$ cat src/rtl/chacha_qr_pkg.sv
// chacha_qr_pkg
//   Shared constants, FSM state encoding and bus address helpers for the
//   ChaCha quarter-round host.
//   Address layout on the byte bus: {word[1:0], byte[1:0]}, word 0=a .. 3=d,
//   byte 0 = bits 7:0 of the word. The flat byte index equals the address.
package chacha_qr_pkg;

  localparam int NUM_BYTES = 16;
  localparam int ADDR_W    = 4;
  localparam int BYTE_W    = 8;

  typedef logic [2:0] state_t;

  localparam state_t ST_IDLE   = 3'd0;
  localparam state_t ST_WRITE  = 3'd1;
  localparam state_t ST_VERIFY = 3'd2;
  localparam state_t ST_QR     = 3'd3;
  localparam state_t ST_QWAIT  = 3'd4;
  localparam state_t ST_READ   = 3'd5;
  localparam state_t ST_DONE   = 3'd6;

  function automatic logic [1:0] addr_word(input logic [ADDR_W-1:0] addr);
    return addr[3:2];
  endfunction

  function automatic logic [1:0] addr_byte(input logic [ADDR_W-1:0] addr);
    return addr[1:0];
  endfunction

  // Byte of a {d,c,b,a} state selected by a bus address.
  function automatic logic [BYTE_W-1:0] sel_byte(
    input logic [NUM_BYTES*BYTE_W-1:0] data,
    input logic [ADDR_W-1:0]           addr
  );
    return data[{addr_word(addr), addr_byte(addr), 3'b000} +: BYTE_W];
  endfunction

endpackage

$ cat src/rtl/chacha_qr_host.sv
// chacha_qr_host
//   Host-side master for the ChaCha quarter-round byte-bus peripheral.
//   Writes a 128-bit {d,c,b,a} state as 16 bytes, pulses bus_qr_en `rounds`
//   times (QR_WAIT idle cycles after each pulse), reads the 16 bytes back and
//   offers them on a valid/ready result port.
//
//   Optional feature macro: CHACHA_QR_HOST_VERIFY_EN
//     defined   -> VERIFY pass after WRITE reads every byte back and sets the
//                  sticky err flag on any mismatch
//     undefined -> no VERIFY pass, err tied to 0
//
//   Ports
//     clk, rst_n            clock, synchronous active-low reset
//     in_valid/in_ready     request handshake; in_data {d,c,b,a}, rounds
//     out_valid/out_ready   result handshake; out_data {d,c,b,a}
//     busy                  high in every state except IDLE
//     err                   sticky readback mismatch (verify builds only)
//     bus_addr/bus_wdata    peripheral address and write byte
//     bus_wr_en/bus_qr_en   peripheral write and quarter-round strobes
//     bus_rdata             peripheral read data (combinational on bus_addr)
//
//   state  | meaning
//   IDLE   | waiting for a request, in_ready=1
//   WRITE  | 16 byte writes, addr 0..15
//   VERIFY | 16 byte readbacks compared with the latched request
//   QR     | one-cycle quarter-round strobe
//   QWAIT  | QR_WAIT idle cycles after a strobe
//   READ   | 16 byte reads into out_data
//   DONE   | out_valid=1 until out_ready
import chacha_qr_pkg::*;

module chacha_qr_host #(
  parameter int QR_WAIT = 2,
  parameter int CNT_W   = 8
) (
  input  logic                        clk,
  input  logic                        rst_n,
  input  logic                        in_valid,
  output logic                        in_ready,
  input  logic [NUM_BYTES*BYTE_W-1:0] in_data,
  input  logic [CNT_W-1:0]            rounds,
  output logic                        out_valid,
  input  logic                        out_ready,
  output logic [NUM_BYTES*BYTE_W-1:0] out_data,
  output logic                        busy,
  output logic                        err,
  output logic [ADDR_W-1:0]           bus_addr,
  output logic [BYTE_W-1:0]           bus_wdata,
  output logic                        bus_wr_en,
  output logic                        bus_qr_en,
  input  logic [BYTE_W-1:0]           bus_rdata
);

  localparam int WAIT_W = (QR_WAIT > 1) ? $clog2(QR_WAIT) : 1;
  localparam logic [WAIT_W-1:0] WAIT_LOAD = WAIT_W'((QR_WAIT > 0) ? QR_WAIT - 1 : 0);

  state_t                      state, state_nxt;
  logic [ADDR_W-1:0]           idx, idx_nxt;
  logic [CNT_W-1:0]            rcnt, rcnt_nxt;
  logic [WAIT_W-1:0]           wcnt, wcnt_nxt;
  logic [NUM_BYTES*BYTE_W-1:0] data_q, data_nxt;
  logic                        accept;
  logic                        last_byte;
  state_t                      after_load;

  assign accept    = (state == ST_IDLE) && in_ready && in_valid;
  assign last_byte = (idx == ADDR_W'(NUM_BYTES - 1));
  // Where to go once the state is loaded, or after a wait: more strobes or readback.
  assign after_load = (rcnt == '0) ? ST_READ : ST_QR;

  always_comb begin
    state_nxt = state;
    idx_nxt   = idx;
    rcnt_nxt  = rcnt;
    wcnt_nxt  = wcnt;
    data_nxt  = data_q;
    case (state)
      ST_IDLE: begin
        if (accept) begin
          state_nxt = ST_WRITE;
          idx_nxt   = '0;
          rcnt_nxt  = rounds;
          data_nxt  = in_data;
        end
      end
      ST_WRITE: begin
        // idx wraps 15 -> 0, so the next byte phase starts at address 0.
        idx_nxt = idx + 1'b1;
        if (last_byte) begin
`ifdef CHACHA_QR_HOST_VERIFY_EN
          state_nxt = ST_VERIFY;
`else
          state_nxt = after_load;
`endif
        end
      end
      ST_VERIFY: begin
        idx_nxt = idx + 1'b1;
        if (last_byte) state_nxt = after_load;
      end
      ST_QR: begin
        rcnt_nxt = rcnt - 1'b1;
        if (QR_WAIT == 0) begin
          state_nxt = (rcnt == CNT_W'(1)) ? ST_READ : ST_QR;
        end else begin
          state_nxt = ST_QWAIT;
          wcnt_nxt  = WAIT_LOAD;
        end
      end
      ST_QWAIT: begin
        if (wcnt == '0) state_nxt = after_load;
        else            wcnt_nxt  = wcnt - 1'b1;
      end
      ST_READ: begin
        idx_nxt = idx + 1'b1;
        if (last_byte) state_nxt = ST_DONE;
      end
      ST_DONE: begin
        if (out_ready) state_nxt = ST_IDLE;
      end
      default: state_nxt = ST_IDLE;
    endcase
  end

  // Outputs are registered from the next-state values so that every bus
  // output lines up with the state it belongs to in the same cycle.
  always_ff @(posedge clk) begin
    if (!rst_n) begin
      state     <= ST_IDLE;
      idx       <= '0;
      rcnt      <= '0;
      wcnt      <= '0;
      data_q    <= '0;
      in_ready  <= 1'b0;
      busy      <= 1'b0;
      out_valid <= 1'b0;
      out_data  <= '0;
      bus_addr  <= '0;
      bus_wdata <= '0;
      bus_wr_en <= 1'b0;
      bus_qr_en <= 1'b0;
    end else begin
      state     <= state_nxt;
      idx       <= idx_nxt;
      rcnt      <= rcnt_nxt;
      wcnt      <= wcnt_nxt;
      data_q    <= data_nxt;
      in_ready  <= (state_nxt == ST_IDLE);
      busy      <= (state_nxt != ST_IDLE);
      out_valid <= (state_nxt == ST_DONE);
      bus_wr_en <= (state_nxt == ST_WRITE);
      bus_qr_en <= (state_nxt == ST_QR);
      bus_addr  <= (state_nxt == ST_WRITE || state_nxt == ST_VERIFY ||
                    state_nxt == ST_READ) ? idx_nxt : '0;
      bus_wdata <= (state_nxt == ST_WRITE) ? sel_byte(data_nxt, idx_nxt) : '0;
      if (state == ST_READ) out_data[{bus_addr, 3'b000} +: BYTE_W] <= bus_rdata;
    end
  end

`ifdef CHACHA_QR_HOST_VERIFY_EN
  always_ff @(posedge clk) begin
    if (!rst_n)                                                     err <= 1'b0;
    else if (state == ST_VERIFY && bus_rdata != sel_byte(data_q, bus_addr)) err <= 1'b1;
  end
`else
  assign err = 1'b0;
`endif

endmodule

$ cat config.mk
export PLATFORM = ihp-sg13g2
export DESIGN_NAME = chacha_qr_host
export DESIGN_NICKNAME = d
export VERILOG_FILES = /design/src/rtl/chacha_qr_pkg.sv /design/src/rtl/chacha_qr_host.sv
export SDC_FILE = /design/constraint.sdc
export NUM_CORES = 1
export LEC_CHECK = 0
export ABC_AREA = 0
export BUFFER_PORTS_ARGS = -buffer_cell sg13g2_buf_2
export CORE_MARGIN = 20
export CORE_UTILIZATION = 56
export CTS_BUF_LIST = sg13g2_buf_8 sg13g2_buf_16
export CTS_CLUSTER_DIAMETER = 60
export DETAILED_ROUTE_END_ITERATION = 16
export PLACE_DENSITY = 0.78
export SYNTH_ARGS = -nofsm -noshare
export SYNTH_HDL_FRONTEND = slang
export SYNTH_SLANG_ARGS = --single-unit
export TNS_END_PERCENT = 100
$ cat constraint.sdc
create_clock -name clk -period 1.6 [get_ports clk]
set_input_delay 0.32 -clock clk [delete_from_list [all_inputs] [get_ports clk]]
set_output_delay 0.32 -clock clk [all_outputs]
set_load 0.02 [all_outputs]
==> metrics.txt <==
# TYPE chip_impl_metric gauge
chip_impl_info{name="timing.hold.worst_endpoint",value="data_q[125]"} 1
chip_impl_metric{name="postSynthCellCount",unit=""} 1506
chip_impl_metric{name="initial_utilization",unit=""} 0.578
chip_impl_metric{name="via_count",unit=""} 13100
chip_impl_metric{name="tritoncts_sink_count",unit=""} 289
chip_impl_metric{name="wl_metal2",unit="um"} 31400
chip_impl_metric{name="die-width",unit="um"} 254
chip_impl_metric{name="vdd_drop_max",unit="mV"} 13.8
chip_impl_metric{name="floorplan.core_area",unit="sq um"} 44500
chip_impl_info{name="main_combinational_cell_family_by_area_after_synthesis",value="simple AND/OR/NAND/NOR gates"} 1
chip_impl_metric{name="layoutNonFillerInstCount",unit=""} 2263
chip_impl_metric{name="grt_use_total",unit=""} 0.121
chip_impl_metric{name="final_hold_viol_count",unit=""} 0
chip_impl_metric{name="synth_area_per_cell",unit="sq um"} 17.1
chip_impl_metric{name="hold_slack",unit="ps"} 188
chip_impl_metric{name="dp_hpwl",unit="um"} 49100
chip_impl_info{name="crit_path_end_kind",value="flop"} 1
chip_impl_info{name="status",value="complete, no violations"} 1
chip_impl_metric{name="drt_iter0_drc",unit=""} 777
chip_impl_metric{name="grt_overflow",unit=""} 0
chip_impl_metric{name="num_antenna_cells",unit=""} 0
chip_impl_metric{name="post-route-period-util",unit=""} 0.975
chip_impl_metric{name="detailroute.wirelength.metal3",unit="um"} 27000
chip_impl_metric{name="area_growth_from_synthesis_to_layout",unit="%"} 30.8
chip_impl_info{name="clock-root-buffer",value="sg13g2_buf_8"} 1
chip_impl_metric{name="worst_path_largest_cell_delay",unit="ps"} 220
chip_impl_metric{name="synth.yosys.seq_area_share",unit=""} 0.551
chip_impl_metric{name="yosys-mux-area-fraction",unit=""} 0.0342
chip_impl_metric{name="crit_required",unit="ps"} 1770
chip_impl_metric{name="synth_area",unit="sq um"} 25700
chip_impl_metric{name="worst-path-max-fanout",unit=""} 8
chip_impl_metric{name="metal4RoutedLength",unit="um"} 3490
chip_impl_metric{name="post_synth_num_cell_types",unit=""} 39
chip_impl_metric{name="cts-htree-levels",unit=""} 3
chip_impl_metric{name="cts_made_buffers",unit=""} 48
chip_impl_metric{name="path_clk_slew",unit="ps"} 20
chip_impl_metric{name="ant_nets",unit=""} 0
chip_impl_metric{name="final-setup-viol-count",unit=""} 0
chip_impl_metric{name="clock-skew-final",unit="ps"} 6.79
chip_impl_metric{name="global_route_track_usage_on_metal4",unit=""} 0.00943
chip_impl_info{name="postSynth.topFlopCell",value="sg13g2_dfrbpq_1"} 1
chip_impl_metric{name="first_global_vias",unit=""} 13000
chip_impl_metric{name="post-place-cells",unit=""} 2179
chip_impl_metric{name="synth-simple-area-share",unit=""} 0.189
chip_impl_info{name="worstPathCellList",value="buf_2, nor2b_2, and3_2, or3_1, buf_8, buf_1, mux4_1, a221oi_1, o21ai_1"} 1
chip_impl_metric{name="worst_tran_pin_value",unit="ps"} 421
chip_impl_metric{name="worst_path_buffer_plus_inverter_count",unit=""} 3
chip_impl_metric{name="detail_route.vias_per_cell",unit=""} 5.80
chip_impl_metric{name="fill_cells",unit=""} 1951
chip_impl_info{name="reg2reg_from",value="state[1]"} 1
chip_impl_info{name="min-delay-start",value="in_data[125]"} 1
chip_impl_metric{name="cap_viol_max_count",unit=""} 0
chip_impl_metric{name="grt_antenna_before_repair",unit=""} 0
chip_impl_metric{name="synth_compound_area_frac",unit=""} 0.168
chip_impl_metric{name="multiInputGateArea",unit="sq um"} 10100
chip_impl_metric{name="globalplace.congestion",unit=""} 0.569
chip_impl_info{name="grt_setup_unrepaired",value="yes"} 1
chip_impl_info{name="worstReg2RegEnd",value="bus_wdata[0]"} 1
chip_impl_metric{name="groute.layer.metal2.usage",unit=""} 0.301
chip_impl_metric{name="regArea",unit="sq um"} 14200
chip_impl_metric{name="routed_wire_length_per_instance",unit="um"} 27.4
chip_impl_metric{name="worst-endpoint-arrival",unit="ps"} 1730
chip_impl_metric{name="cts-hold-fix-buffers",unit=""} 0
chip_impl_metric{name="ioPinCount",unit=""} 294
chip_impl_metric{name="cts_max_path_buffers",unit=""} 3
chip_impl_metric{name="drt-total-wl",unit="um"} 61900
chip_impl_metric{name="synth_xor_xnor_area_share",unit=""} 0.000565
chip_impl_metric{name="grt_start_max_net_pins",unit=""} 9
chip_impl_metric{name="max_freq",unit="GHz"} 0.641
chip_impl_metric{name="final_layout_size_suffix_gt1_frac",unit=""} 0.197
chip_impl_metric{name="slew_headroom",unit=""} 0.832
chip_impl_info{name="worst_setup_path_start_kind",value="flop"} 1
chip_impl_metric{name="drc",unit=""} 0
chip_impl_metric{name="grt_use_metal3",unit=""} 0.188
chip_impl_metric{name="drv_fanout",unit=""} 0
chip_impl_metric{name="postSynthRegisterBits",unit=""} 289
chip_impl_info{name="top_usage_layer",value="Metal2"} 1
chip_impl_metric{name="report.final.slew_viol_count",unit=""} 0
chip_impl_metric{name="min_path_cells",unit=""} 3
chip_impl_metric{name="worst_r2r_path_depth",unit=""} 9
chip_impl_metric{name="pwr_density_cell",unit="nW/um^2"} 523
chip_impl_info{name="hold_removal_path_class",value="in -> reg"} 1
chip_impl_metric{name="wire_length_of_the_first_global_routing_pass",unit="um"} 91700
chip_impl_metric{name="die_h",unit="um"} 254
chip_impl_metric{name="die_area",unit="sq um"} 64700
chip_impl_info{name="setup.worst_path.start",value="state[1]"} 1
chip_impl_info{name="crit_slowest_cell",value="sg13g2_dfrbpq_2"} 1
chip_impl_info{name="crit_family",value="simple AND/OR/NAND/NOR gates"} 1
chip_impl_metric{name="clkLatencyLatePin",unit="ps"} 300
chip_impl_info{name="timing_worst_setup_path_type",value="reg -> reg"} 1
chip_impl_metric{name="worst-r2r-setup-slack",unit="ps"} 40
chip_impl_info{name="cts_tree",value="built"} 1
chip_impl_metric{name="drtPass1Iterations",unit=""} 5
chip_impl_metric{name="tap_cells",unit=""} 0
chip_impl_metric{name="num_rows",unit=""} 55
chip_impl_metric{name="finalWorstPathRequiredPeriod",unit="ps"} 1560
chip_impl_metric{name="nNetsFinal",unit=""} 2401
chip_impl_metric{name="synth_warnings",unit=""} 1
chip_impl_metric{name="leakagePower",unit="uW"} 0.894
chip_impl_metric{name="io_buffers",unit=""} 292
how the worst max path moves through the flow:
stage,to,cells after the start
6_report,bus_wdata[0],9
4_1_cts,bus_wdata[4],9
3_5_place_dp,data_q[89],12
5_1_grt,bus_wdata[4],9
3_3_place_gp,bus_wdata[1],10
2_1_floorplan,bus_wdata[4],9
worst min-delay path, delay by kind of cell:
kind / cells / cell delay, ps
buf+inv: 1 / 60
compound gates: 1 / 50
simple gates: 1 / 30
area by class of cell:
type	instances	area share
clock buffer	50	0.0616
clock inverter	10	0.00205
inverter	17	0.00275
multi-input combinational	1052	0.301
sequential	289	0.421
tie	290	0.0626
timing repair buffer	555	0.149
cell usage in the layout (no fill, tap or decap), types with 6 or more instances in the layout:
cell,instances
sg13g2_nor2_2,7
sg13g2_nand3b_1,11
sg13g2_or4_1,17
sg13g2_o21ai_1,135
sg13g2_buf_1,197
sg13g2_a22oi_1,20
sg13g2_a21oi_1,271
sg13g2_and2_1,30
sg13g2_nand2b_1,134
sg13g2_nand2_1,230
sg13g2_mux2_1,17
sg13g2_mux4_1,15
sg13g2_buf_4,6
sg13g2_tiehi,289
sg13g2_nor2b_1,35
sg13g2_buf_8,30
sg13g2_nor2_1,56
sg13g2_nor3_1,7
sg13g2_a221oi_1,25
sg13g2_buf_16,41
sg13g2_inv_1,21
sg13g2_nor3_2,6
sg13g2_buf_2,331
sg13g2_dfrbpq_2,6
sg13g2_dfrbpq_1,283
cells in the mapped netlist, types with 2 or more instances:
library cell / count / area share
sg13g2_mux4_1: 15 / 0.022
sg13g2_a221oi_1: 25 / 0.014
sg13g2_buf_8: 11 / 0.010
sg13g2_buf_1: 94 / 0.027
sg13g2_nand2_1: 231 / 0.065
sg13g2_buf_2: 30 / 0.011
sg13g2_and3_1: 4 / 0.0020
sg13g2_nor3_2: 6 / 0.0038
sg13g2_or3_1: 3 / 0.0015
sg13g2_nor4_2: 2 / 0.0017
sg13g2_nor2b_1: 35 / 0.012
sg13g2_buf_4: 11 / 0.0062
sg13g2_dfrbpq_1: 289 / 0.55
sg13g2_a21oi_1: 271 / 0.096
sg13g2_or4_1: 17 / 0.0096
sg13g2_a21o_1: 4 / 0.0020
sg13g2_o21ai_1: 135 / 0.048
sg13g2_inv_1: 17 / 0.0036
sg13g2_a22oi_1: 20 / 0.0084
sg13g2_nor2b_2: 3 / 0.0015
sg13g2_mux2_1: 17 / 0.012
sg13g2_nor3_1: 7 / 0.0025
sg13g2_and2_1: 30 / 0.011
sg13g2_nand3b_1: 11 / 0.0054
sg13g2_nor4_1: 6 / 0.0025
sg13g2_nor2_1: 62 / 0.018
sg13g2_nand4_1: 4 / 0.0017
sg13g2_nand2b_1: 135 / 0.048
stage by stage:
stage / setup TNS [ps] / cell area, sq um / worst slack (ps) / util / power, uW
after global placement: -302 / 31100 / -44.6 / 0.699 / 11300
after floorplan: 0 / 27800 / 179 / - / 10900
after global routing: -161 / 33600 / -38.2 / 0.756 / 18000
final: 0 / 33600 / 39.8 / 0.756 / 17600
after detailed placement: -20420 / 31100 / -412 / 0.700 / 11300
after CTS: 0 / 33300 / 9.16 / 0.749 / 17600
layer usage:
layer,vias up,share of wire
Metal1,6618,-
Metal3,462,0.44
Metal2,6041,0.51
Metal5,-,0
Metal4,0,0.056
sequential cells by signal, summed over array words and instances, names as in the netlist, 3 cells and up:
name       count
out_data     128
bus_wdata      8
rcnt           8
state          3
idx            4
data_q       128
bus_addr       4
what timing repair did:
action                                  in CTS  in global routing
gates resized for setup                     11                 36
pin swaps                                    3                 20
endpoints found under the setup margin      95                 43
setup buffers                                4                 21
power by group:
group	switching [uW]	total, uW	internal, uW
logic	616	1140	520
clock network	2160	6310	4150
registers	94.6	10100	10000
total	2870	17600	14700
kinds of logic after synthesis:
kind of cell | after synthesis
DFF | 289
AOI/OAI and AO/OA | 456
buffers and inverters | 163
other | 2
and+or+nand+nor | 563
xor gates and xnor gates | 1
muxes | 32
Note: power is estimated with default switching activity, not from simulation.
